==> src/rtl/mem_arbiter.sv <==
// Serialises I-cache fills, D-cache fills and D-cache write-backs onto a
// single-port backing memory, one transaction in flight at a time.
module mem_arbiter #(
  parameter int LINE_BITS = 128,
  parameter int LADDR     = 10
) (
  input  logic                 clk,
  input  logic                 rst,
  input  logic                 Ic_mem_req,
  input  logic [LADDR-1:0]     Ic_mem_addr,
  input  logic                 Dc_mem_req,
  input  logic [LADDR-1:0]     Dc_mem_addr,
  input  logic                 Dc_wb_we,
  input  logic [LADDR-1:0]     Dc_wb_addr,
  input  logic [LINE_BITS-1:0] Dc_wb_wline,
  output logic [LINE_BITS-1:0] F_mem_inst,
  output logic                 F_mem_valid,
  output logic [LINE_BITS-1:0] MEM_data_line,
  output logic                 MEM_mem_valid,
  output logic                 Dc_wb_ack,
  output logic                 Bk_req,
  output logic                 Bk_we,
  output logic [LADDR-1:0]     Bk_addr,
  output logic [LINE_BITS-1:0] Bk_wline,
  input  logic [LINE_BITS-1:0] Bk_rline,
  input  logic                 Bk_valid
);

  typedef enum logic [1:0] {IDLE, ISSUE, WAIT, DONE} state_t;
  typedef enum logic [1:0] {G_NONE, G_WB, G_D, G_I} grant_t;

  state_t               state_q;
  grant_t               grant_q;
  grant_t               grant_d;
  logic                 last_d_q;   // 1: last fill grant went to the D side
  logic                 bk_req_q;
  logic                 bk_we_q;
  logic [LADDR-1:0]     bk_addr_q;
  logic [LINE_BITS-1:0] bk_wline_q;
  logic [LINE_BITS-1:0] f_inst_q;
  logic [LINE_BITS-1:0] mem_line_q;
  logic                 f_valid_q;
  logic                 mem_valid_q;
  logic                 wb_ack_q;

  // Write-back always wins; the two fill sides share round-robin on ties.
  always_comb begin
    grant_d = G_NONE;
    if (Dc_wb_we)                     grant_d = G_WB;
    else if (Dc_mem_req && Ic_mem_req) grant_d = last_d_q ? G_I : G_D;
    else if (Dc_mem_req)              grant_d = G_D;
    else if (Ic_mem_req)              grant_d = G_I;
  end

  // NOTE: every register here uses <= so all updates see pre-edge values.
  always_ff @(posedge clk or posedge rst) begin
    if (rst) begin
      state_q     <= IDLE;
      grant_q     <= G_NONE;
      last_d_q    <= 1'b0;
      bk_req_q    <= 1'b0;
      bk_we_q     <= 1'b0;
      bk_addr_q   <= '0;
      bk_wline_q  <= '0;
      f_inst_q    <= '0;
      mem_line_q  <= '0;
      f_valid_q   <= 1'b0;
      mem_valid_q <= 1'b0;
      wb_ack_q    <= 1'b0;
    end else begin
      bk_req_q    <= 1'b0;
      f_valid_q   <= 1'b0;
      mem_valid_q <= 1'b0;
      wb_ack_q    <= 1'b0;
      case (state_q)
        IDLE: begin
          if (grant_d != G_NONE) begin
            grant_q  <= grant_d;
            bk_req_q <= 1'b1;
            bk_we_q  <= (grant_d == G_WB);
            state_q  <= ISSUE;
            case (grant_d)
              G_WB: begin
                bk_addr_q  <= Dc_wb_addr;
                bk_wline_q <= Dc_wb_wline;
              end
              G_D: begin
                bk_addr_q  <= Dc_mem_addr;
                bk_wline_q <= '0;
                last_d_q   <= 1'b1;
              end
              default: begin
                bk_addr_q  <= Ic_mem_addr;
                bk_wline_q <= '0;
                last_d_q   <= 1'b0;
              end
            endcase
          end
        end
        ISSUE, WAIT: begin
          if (Bk_valid) begin
            state_q <= DONE;
            case (grant_q)
              G_I: begin
                f_inst_q  <= Bk_rline;
                f_valid_q <= 1'b1;
              end
              G_D: begin
                mem_line_q  <= Bk_rline;
                mem_valid_q <= 1'b1;
              end
              default: wb_ack_q <= 1'b1;
            endcase
          end else begin
            state_q <= WAIT;
          end
        end
        default: state_q <= IDLE;
      endcase
    end
  end

  assign Bk_req        = bk_req_q;
  assign Bk_we         = bk_we_q;
  assign Bk_addr       = bk_addr_q;
  assign Bk_wline      = bk_wline_q;
  assign F_mem_inst    = f_inst_q;
  assign F_mem_valid   = f_valid_q;
  assign MEM_data_line = mem_line_q;
  assign MEM_mem_valid = mem_valid_q;
  assign Dc_wb_ack     = wb_ack_q;

endmodule

==> config.mk <==
export PLATFORM = ihp-sg13g2
export DESIGN_NAME = mem_arbiter
export DESIGN_NICKNAME = d
export VERILOG_FILES = /design/src/rtl/mem_arbiter.sv
export SDC_FILE = /design/constraint.sdc
export NUM_CORES = 1
export LEC_CHECK = 0
export BUFFER_PORTS_ARGS = -buffer_cell sg13g2_buf_2
export CAP_MARGIN = 20
export CORE_ASPECT_RATIO = 1.5
export CORE_MARGIN = 17
export CORE_UTILIZATION = 54
export CTS_BUF_LIST = sg13g2_buf_8
export CTS_CLUSTER_DIAMETER = 60
export DETAILED_ROUTE_END_ITERATION = 12
export PLACE_DENSITY = 0.89
export REMOVE_ABC_BUFFERS = 1
export SYNTH_ARGS = -nofsm -noshare
export SYNTH_HDL_FRONTEND = slang
export SYNTH_SLANG_ARGS = --single-unit
export TNS_END_PERCENT = 1
==> constraint.sdc <==
create_clock -name clk -period 12.62 [get_ports clk]
set_input_delay 0.631 -clock clk [delete_from_list [all_inputs] [get_ports clk]]
set_output_delay 0.631 -clock clk [all_outputs]
set_load 0.1 [all_outputs]
==> out/summary.txt, run 1 <==
Status: complete, no violations
Initial core utilization: 54.9%
Worst skew pair latency: 0.30 ns
Setup violators final: 0
Register bit total from synthesis: 404
First-pass GRT wire length: 106000 microns
Reg clk slew, reported paths: 0.03 ns
Critical Path RT: 12.73 ns
Worst-case clock buffer depth: 3
Post-DP Area: 34500 sq um
DP HPWL: 60200 microns
Pin count of the biggest net entering global routing: 9
IO buf count: 690
Final clock skew: 0.00900 ns
Metal3 wire len: 36000 microns
Clk sink count: 404
DRT iter0 DRCs: 873
R2R cell count: 8
CP Depth: 9
Worst setup path class: in -> async
Fillers: 1938
Tot GR Track Use: 13.7%
Final hold viol count: 0
Startpoint type of the worst setup path: input pin
Gate power share: 49.0%
Post-synthesis average cell area: 26.8 sq um
Distinct cells, synth: 25
DRT antenna net count: 0
Fin Hold WS: 0.314 ns
Die W: 220 microns
Fin crit period: 2.22 ns
Critical R2R Capture: F_mem_inst[55]$_DFFE_PP0P_
Worst Setup EP: MEM_data_line[58]$_DFFE_PP0P_
Mapped Cells: 1052
Share of cells above drive strength 1: 39.9%
Max cap viols: 0
Root buf cell: buf_8
DR pass1 iterations: 5
Yosys top cell by area: dfrbpq_1
Routed via count: 12000
Hold Path Class: reg -> reg
I/O pins: 691
FF-to-FF setup slack: 10.53 ns
Slew headroom: 80.0%
Wire per inst: 39.8 microns
Clock buffer count from CTS: 60
Worst Tran Pin Value: 0.502 ns
CTS H-tree lvls: 3
Synth Cell Area: 28200 sq um
TritonCTS clock tree: done
Via density: 6.32
RSZ-0062 raised after global routing: no
Switching Power: 3250 uW
Slowest cell on the critical path: buf_1
Number of diodes: 0
Postcts setup bufs: 0
P_int: 3730 uW
Synth top area share: 70.3%
Vias in the first global route: 12400
CP Data Arrival Time: 2.34 ns
Seq/Total Area, Yosys: 70.3%
CP cell instances: buf_2 > inv_1 > buf_1 > buf_1 > buf_1 > buf_1 > buf_1 > buf_1 > buf_1
WL Metal2: 35900 microns
Register share of total power: 41.2%
Nets: 2184
Crit. Startpoint: rst
Commonest cells in the netlist: 404 x dfrbpq_1, 256 x mux2_1, 148 x a22oi_1
Delay-heaviest family, CP: buffers and inverters
Gates resized, CTS repair: 0
Core area: 51300 sq um
F_max: 450 MHz
Most frequent cell after synthesis: dfrbpq_1
Die area: 69100 sq um
Routed WL: 75600 microns
Hold-fix buffers, CTS: 0
Remaining global-route overflow: 0
Rows: 73
Peak supply drop: 2.10 mV
Ys flop type: dfrbpq_1
Antenna violations before repair: 1
DRC Markers: 0
Die Y: 314 microns
CP bufs+invs: 9
Area delta synth->final: 28.2%
Crit-path most repeated cell: buf_1
Tap cells: 0
GP Congestion: 0.639
Metal4 routed WL: 3560 microns
PD cells: 193 nW/um^2
Reg-to-Reg Start: state_q[0]$_DFFE_PP0P_
Final-report max-slew violation count: 0
LEAKAGE: 1.29 uW
Crit. End Element: asynchronous set/reset pin
Sw Share: 46.6%
CP max FO: 8
Post-route cell area: 36100 sq um
Clk network pwr share: 9.8%
Fin Setup TNS: 0 ns
Pins over their fanout limit: 0
Synth warn: 1
Tcrit/Tclk final: 17.6%
Worst path max stage delay: 0.27 ns
Top area cells in the synthesized netlist: dfrbpq_1 70%, mux2_1 17%, a22oi_1 5.7%, inv_1 2.8%, buf_8 2.1%
-- through the flow --
stage	power, uW	instances	worst slack [ns]	utilization (%)
after detailed placement	6260	1830	10.11	67.4
after CTS	6960	1898	10.41	70.4
after global routing	7150	1898	10.28	70.4
final	6980	1898	10.40	70.4
after floorplan	5760	986	4.99	-
after global placement	6200	1830	10.17	67.4
-- layer usage --
metal | part of all wire [%] | up-vias | global-route usage, %
Metal5 | 0.053 | - | 0
Metal4 | 4.7 | 2 | 0.588
Metal3 | 48 | 537 | 22.5
Metal2 | 48 | 5792 | 32.6
Metal1 | - | 5662 | -
-- state kept, by name (all words and copies together), names as in the netlist, 2 cells and up --
| register | flops |
|---|---|
| Bk_wline | 128 |
| F_mem_inst | 128 |
| MEM_data_line | 128 |
| Bk_addr | 10 |
| grant_q | 2 |
| state_q | 2 |
-- how the worst min path moves through the flow --
stage	start	end	slack (ns)	cells after the start
after CTS	Bk_addr[5]$_DFFE_PP0P_	Bk_addr[5]$_DFFE_PP0P_	0.31	2
after global routing	Bk_addr[9]$_DFFE_PP0P_	Bk_addr[9]$_DFFE_PP0P_	0.32	2
after detailed placement	Bk_addr[7]$_DFFE_PP0P_	Bk_addr[7]$_DFFE_PP0P_	0.29	2
after global placement	last_d_q$_DFFE_PP0P_	last_d_q$_DFFE_PP0P_	0.28	2
final	Bk_addr[9]$_DFFE_PP0P_	Bk_addr[9]$_DFFE_PP0P_	0.31	2
after floorplan	last_d_q$_DFFE_PP0P_	last_d_q$_DFFE_PP0P_	0.27	2
-- worst reg2reg max path, stage by stage, from the launching register on --
cell	delay, ns
dfrbpq_1	0.21
xor2_1	0.14
and2_2	0.14
nand3_1	0.42
buf_1	0.27
buf_1	0.20
buf_1	0.21
buf_1	0.23
mux2_1	0.17
-- power by group through the flow --
stage,Clock (uW),Combinational (uW),Sequential [uW]
detailed placement,0,3390,2870
finish,683,3420,2880
CTS,681,3410,2870
global route,725,3510,2920
floorplan,0,795,4960
global placement,0,3340,2860
-- kinds of logic (layout without fill, tap and decap cells) --
group / count (synthesis) / count (layout) / share of synthesized area [%]
xor+xnor: 1 / 1 / 0.0516
simple gates: 16 / 16 / 0.535
flops: 404 / 404 / 70.3
compound gates: 165 / 165 / 6.27
buf+inv: 210 / 1056 / 6.32
mux: 256 / 256 / 16.5
-- layout make-up --
cell class              count  area [sq um]  share of cell area [%]
flip-flops and latches    404         19800                    54.8
repair buffers            844          7380                    20.4
multi-input cells         438          6580                    18.2
clock buffers              65          1530                    4.25
inverters                 144           784                    2.17
clock inverters             3          18.1                  0.0503
-- cells in the final DEF, fill, tap and decap left out, types with 2 or more instances in the layout --
| master | count |
|---|---|
| buf_1 | 154 |
| nand2_1 | 2 |
| inv_1 | 146 |
| mux2_1 | 256 |
| nand3_1 | 3 |
| and2_1 | 2 |
| buf_8 | 65 |
| buf_2 | 690 |
| a22oi_1 | 148 |
| o21ai_1 | 2 |
| dfrbpq_1 | 404 |
| a21oi_1 | 14 |
No activity file was read; power rests on OpenSTA's default activity.
==> run 2: changes to the inputs <==
- ABC_AREA: default -> 1
- CORE_UTILIZATION: 54 -> 47
- PLACE_DENSITY: 0.89 -> 0.8
- clock period: 12.62 -> 1.9 ns (I/O delays scaled with it)
==> out/summary.txt, run 2 <==
Status: complete, no violations
Clk sink count: 404
RSZ-0062 raised after global routing: no
Hold-fix buffers, CTS: 266
Final clock skew: 0.0128 ns
Hold Path Class: in -> reg
Antenna violations before repair: 0
Startpoint type of the worst setup path: register
CP Data Arrival Time: 1.72 ns
Rows: 83
Compound-cell area share of the yosys netlist: 4.12%
Synth warn: 1
Mux cell area share after synthesis: 0%
Synth Cell Area: 31800 sq um
Peak supply drop: 42.5 mV
GP Congestion: 0.709
Tot GR Track Use: 16.4%
Share of cells above drive strength 1: 26.5%
TritonCTS clock tree: done
Worst skew pair latency: 0.32 ns
Gates resized, CTS repair: 0
Final core occ: 65.7%
Commonest non-fill, non-tap cell in the layout: buf_2
Clock buffer count from CTS: 61
Yosys top cell by area: dfrbpq_1
Final-report max-slew violation count: 0
F_max: 655 MHz
Die area: 86900 sq um
Worst setup path class: reg -> reg
Mapped Cells: 1786
Via density: 6.43
Tap cells: 0
Nets: 3232
Area of the multi-input gates: 8930 sq um
Distinct cells, synth: 20
First-pass GRT wire length: 159000 microns
Top area cells in the synthesized netlist: dfrbpq_1 62%, nand2_1 15%, nand3_1 7.9%, o21ai_1 3.7%, buf_16 3.1%
Seq/Total Area, Yosys: 62.2%
Critical Path RT: 2.09 ns
Largest family of logic cells by synthesized area: simple AND/OR/NAND/NOR gates
PD cells: 1010 nW/um^2
DRC Markers: 0
Core area: 66400 sq um
Max cap viols: 0
Die Y: 353 microns
Number of diodes: 0
Initial core utilization: 47.9%
Root buf cell: buf_8
Vias in the first global route: 18400
Most frequent cell after synthesis: nand2_1
Postcts setup bufs: 0
Synth top area share: 62.2%
Ys flop type: dfrbpq_1
DRT antenna net count: 0
Dpl ws: 0.421 ns
I/O pins: 691
Routed WL: 111000 microns
Routed via count: 18900
Register Area: 19800 sq um
Fillers: 2795
Worst-case clock buffer depth: 3
Area delta synth->final: 37.1%
DP HPWL: 73600 microns
Fin crit period: 1.53 ns
Fin Setup TNS: 0 ns
Register bit total from synthesis: 404
Final worst setup slack: 0.373 ns
Crit. End Element: register
Reg clk slew, reported paths: 0.04 ns
Commonest cells in the netlist: 664 x nand2_1, 404 x dfrbpq_1, 278 x nand3_1
IO buf count: 690
Pin count of the biggest net entering global routing: 9
Remaining global-route overflow: 0
Worst Tran Pin Value: 0.316 ns
Slew headroom: 87.4%
DR pass1 iterations: 5
Simple-Gate Fraction of Synth Area: 23.9%
Post-synthesis average cell area: 17.8 sq um
Setup violators final: 0
Post-DP Area: 37700 sq um
CP max FO: 8
LEAKAGE: 1.85 uW
Wire per inst: 37.7 microns
Die W: 246 microns
Pins over their fanout limit: 0
CTS H-tree lvls: 3
Final hold viol count: 0
Tcrit/Tclk final: 80.4%
Post-route cell area: 43600 sq um
Commonest cells after routing, fill and taps aside: 703 x buf_2, 664 x nand2_1, 404 x dfrbpq_1, 278 x nand3_1, 266 x dlygate4sd3_1
Xor/xnor share of the synthesized area: 0.0456%
DRT iter0 DRCs: 1911
-- run 2: changes by cell type after synthesis, moves of 18 or more --
cell / before / now
nand3_1: 3 / 278
a22oi_1: 148 / 2
o21ai_1: 2 / 130
buf_16: 1 / 22
mux2_1: 256 / 0
buf_1: 13 / 31
nand2_1: 2 / 664
-- run 2: final timing paths --
path	from	endpoint	slack, ns	cells after the start
max in group asynchronous	rst	Bk_wline[58]$_DFFE_PP0P_	0.94	5
worst max register to register	state_q[0]$_DFFE_PP0P_	F_mem_inst[28]$_DFFE_PP0P_	0.37	8
min in group asynchronous	rst	MEM_data_line[116]$_DFFE_PP0P_	0.28	3
worst max-delay path	state_q[0]$_DFFE_PP0P_	F_mem_inst[28]$_DFFE_PP0P_	0.37	8
worst min register to register	F_mem_inst[10]$_DFFE_PP0P_	F_mem_inst[10]$_DFFE_PP0P_	0.29	2
worst min-delay path	Dc_mem_addr[8]	Bk_addr[8]$_DFFE_PP0P_	0.07	4
-- run 2: logic make-up (layout without fill, tap and decap cells) --
| kind of cell | count (synthesis) | in the layout |
|---|---|---|
| xor gates and xnor gates | 1 | 1 |
| and+or+nand+nor | 972 | 972 |
| buffers and inverters | 265 | 1425 |
| DFF | 404 | 404 |
| AOI/OAI and AO/OA | 144 | 144 |
-- run 2: where the power goes --
group / total, uW / internal, uW / switching, uW
Combinational: 21000 / 3880 / 17100
Clock: 4800 / 2570 / 2230
Sequential: 18200 / 16500 / 1670
Total: 44000 / 23000 / 21000
-- run 2: cell type report --
class | count | share of cell area, %
flip-flops and latches | 404 | 45.4
repair buffers | 1216 | 28.8
multi-input cells | 1117 | 20.5
clock buffers | 66 | 3.57
inverters | 140 | 1.75
clock inverters | 3 | 0.0582
-- run 2: through the flow --
stage	cells	power (uW)	hold WS (ns)
6_report	2946	44000	0.0659
5_1_grt	2946	45100	0.0163
4_1_cts	2946	42900	0.0275
3_5_place_dp	2611	37900	0.271
3_3_place_gp	2611	37600	0.269
2_1_floorplan	1661	33100	0.175
-- run 2: critical path, stage by stage, from the launching register on --
cell,delay (ns)
dfrbpq_1,0.20
xnor2_1,0.17
nor2_2,0.09
nand3_1,0.06
buf_1,0.19
buf_1,0.27
buf_1,0.22
nand2_1,0.12
nand2_1,0.08
-- run 2: layer usage --
metal	vias up	global-route usage, %	wire (microns)
Metal5	-	0.123	672
Metal4	77	2.38	10300
Metal3	1480	26.5	52100
Metal2	9068	38.0	48000
Metal1	8309	-	-
==> run 3: changes to the inputs <==
- clock period: 1.9 -> 1.3 ns (I/O delays scaled with it)
==> out/summary.txt, run 3 (same netlist as run 2, synthesis figures left out) <==
I/O pins: 691
Pin count of the biggest net entering global routing: 9
Root buf cell: buf_8
Critical Path RT: 1.44 ns
Area delta synth->final: 40.7%
GP Congestion: 0.732
Peak supply drop: 29.2 mV
Fin Setup TNS: -0.0385 ns
DRC Markers: 0
DR pass1 iterations: 5
Slowest cell on the critical path: dlygate4sd3_1
TritonCTS clock tree: done
Pins over their fanout limit: 0
Vias in the first global route: 18600
Worst setup path class: in -> reg
Wire per inst: 38.3 microns
Clk sink count: 404
Final clock skew: 0.0180 ns
Die W: 246 microns
Final-report max-slew violation count: 0
Status: complete, but fails checks
Core area: 66400 sq um
Clock buffer count from CTS: 62
DP HPWL: 74700 microns
Final hold viol count: 0
Antenna violations before repair: 1
Tcrit/Tclk final: 103%
DRT iter0 DRCs: 1975
Reg clk slew, reported paths: 0.04 ns
Tap cells: 0
Max cap viols: 0
CTS H-tree lvls: 3
RSZ-0062 raised after global routing: yes
Via density: 6.36
Final worst setup slack: -0.0385 ns
Commonest non-fill, non-tap cell in the layout: buf_2
First-pass GRT wire length: 159000 microns
Delay-heaviest family, CP: buffers and inverters
Worst-case clock buffer depth: 3
Worst path max stage delay: 0.39 ns
Routed WL: 115000 microns
Setup violators final: 1
CP Data Arrival Time: 1.48 ns
CP bufs+invs: 5
DRT antenna net count: 0
IO buf count: 690
Commonest cells after routing, fill and taps aside: 761 x buf_2, 662 x nand2_1, 404 x dfrbpq_1, 278 x nand3_1, 271 x dlygate4sd3_1
PD cells: 1460 nW/um^2
Share of cells above drive strength 1: 29.7%
Worst skew pair latency: 0.33 ns
Final core occ: 67.4%
Fin crit period: 1.34 ns
Hold Path Class: in -> reg
Fin Hold WS: 0.0427 ns
Crit-path most repeated cell: buf_2
Crit. End Element: register
Die Y: 353 microns
Tot GR Track Use: 16.3%
Rows: 83
F_max: 747 MHz
CP cell instances: dlygate4sd3_1 > buf_2 > nor2_1 > nand2b_1 > nand2_2 > buf_8 > buf_2 > buf_2 > nand2_1 > o21ai_1
CP max FO: 8
Worst Tran Pin Value: 0.331 ns
LEAKAGE: 1.82 uW
Nets: 3278
Slew headroom: 86.8%
Startpoint type of the worst setup path: input pin
Routed via count: 19100
Failing checks: negative setup slack
Die area: 86900 sq um
Initial core utilization: 47.9%
Remaining global-route overflow: 0
[run 3: per-layer routing]
metal | wire [microns] | global-route usage (%)
Metal5 | 670 | 0.178
Metal4 | 11600 | 2.51
Metal3 | 53300 | 26.7
Metal2 | 49100 | 37.3
[run 3: worst reg2reg max path: stages, from the launching register on]
cell,delay (ns)
dfrbpq_1,0.19
nor2_2,0.15
nand2_2,0.23
buf_8,0.15
buf_1,0.16
o21ai_1,0.25
[run 3: stage by stage]
| step | cell area [sq um] | worst slack, ns | power, uW | std cells |
|---|---|---|---|---|
| finish | 44800 | -0.0385 | 65500 | 2997 |
| global route | 44800 | -0.102 | 67100 | 2997 |
| CTS | 44700 | 0.0742 | 63600 | 2994 |
| detailed placement | 38600 | 0.0902 | 56200 | 2650 |
| global placement | 38600 | 0.134 | 55600 | 2646 |
| floorplan | 29500 | -5.77 | 50100 | 1661 |
[run 3: what timing repair did]
| item | 4_1_cts | 5_1_grt |
|---|---|---|
| hold buffers | 270 | 1 |
| setup buffers | 0 | 1 |
| resized for setup | 0 | 28 |
| endpoints found under the setup margin | 0 | 101 |
| endpoints found under the hold margin | 395 | 1 |
[run 3: power by group]
part           switching, uW  internal [uW]
Sequential              2530          24200
Clock                   3360           3820
Combinational          25300           6380
[run 3: worst paths after layout]
path                            cells after the start  slack [ns]                          to                        from
worst max-delay path                               10       -0.04    Bk_wline[49]$_DFFE_PP0P_                  Ic_mem_req
worst min-delay path                                4        0.04      Bk_addr[2]$_DFFE_PP0P_              Dc_mem_addr[2]
worst max register to register                      5        0.01    Bk_wline[49]$_DFFE_PP0P_      state_q[0]$_DFFE_PP0P_
worst min register to register                      2        0.29  F_mem_inst[10]$_DFFE_PP0P_  F_mem_inst[10]$_DFFE_PP0P_
max in group asynchronous                           6        0.33    Bk_wline[65]$_DFFE_PP0P_                         rst
min in group asynchronous                           3        0.29  F_mem_inst[87]$_DFFE_PP0P_                         rst
[run 3: area by class of cell]
type | count | area (sq um)
clock inverter | 7 | 49.0
timing repair buffer | 1261 | 13600
clock buffer | 67 | 1580
multi-input combinational | 1117 | 8930
sequential | 404 | 19800
antenna | 1 | 5.44
fill | 2684 | 21700
inverter | 140 | 762
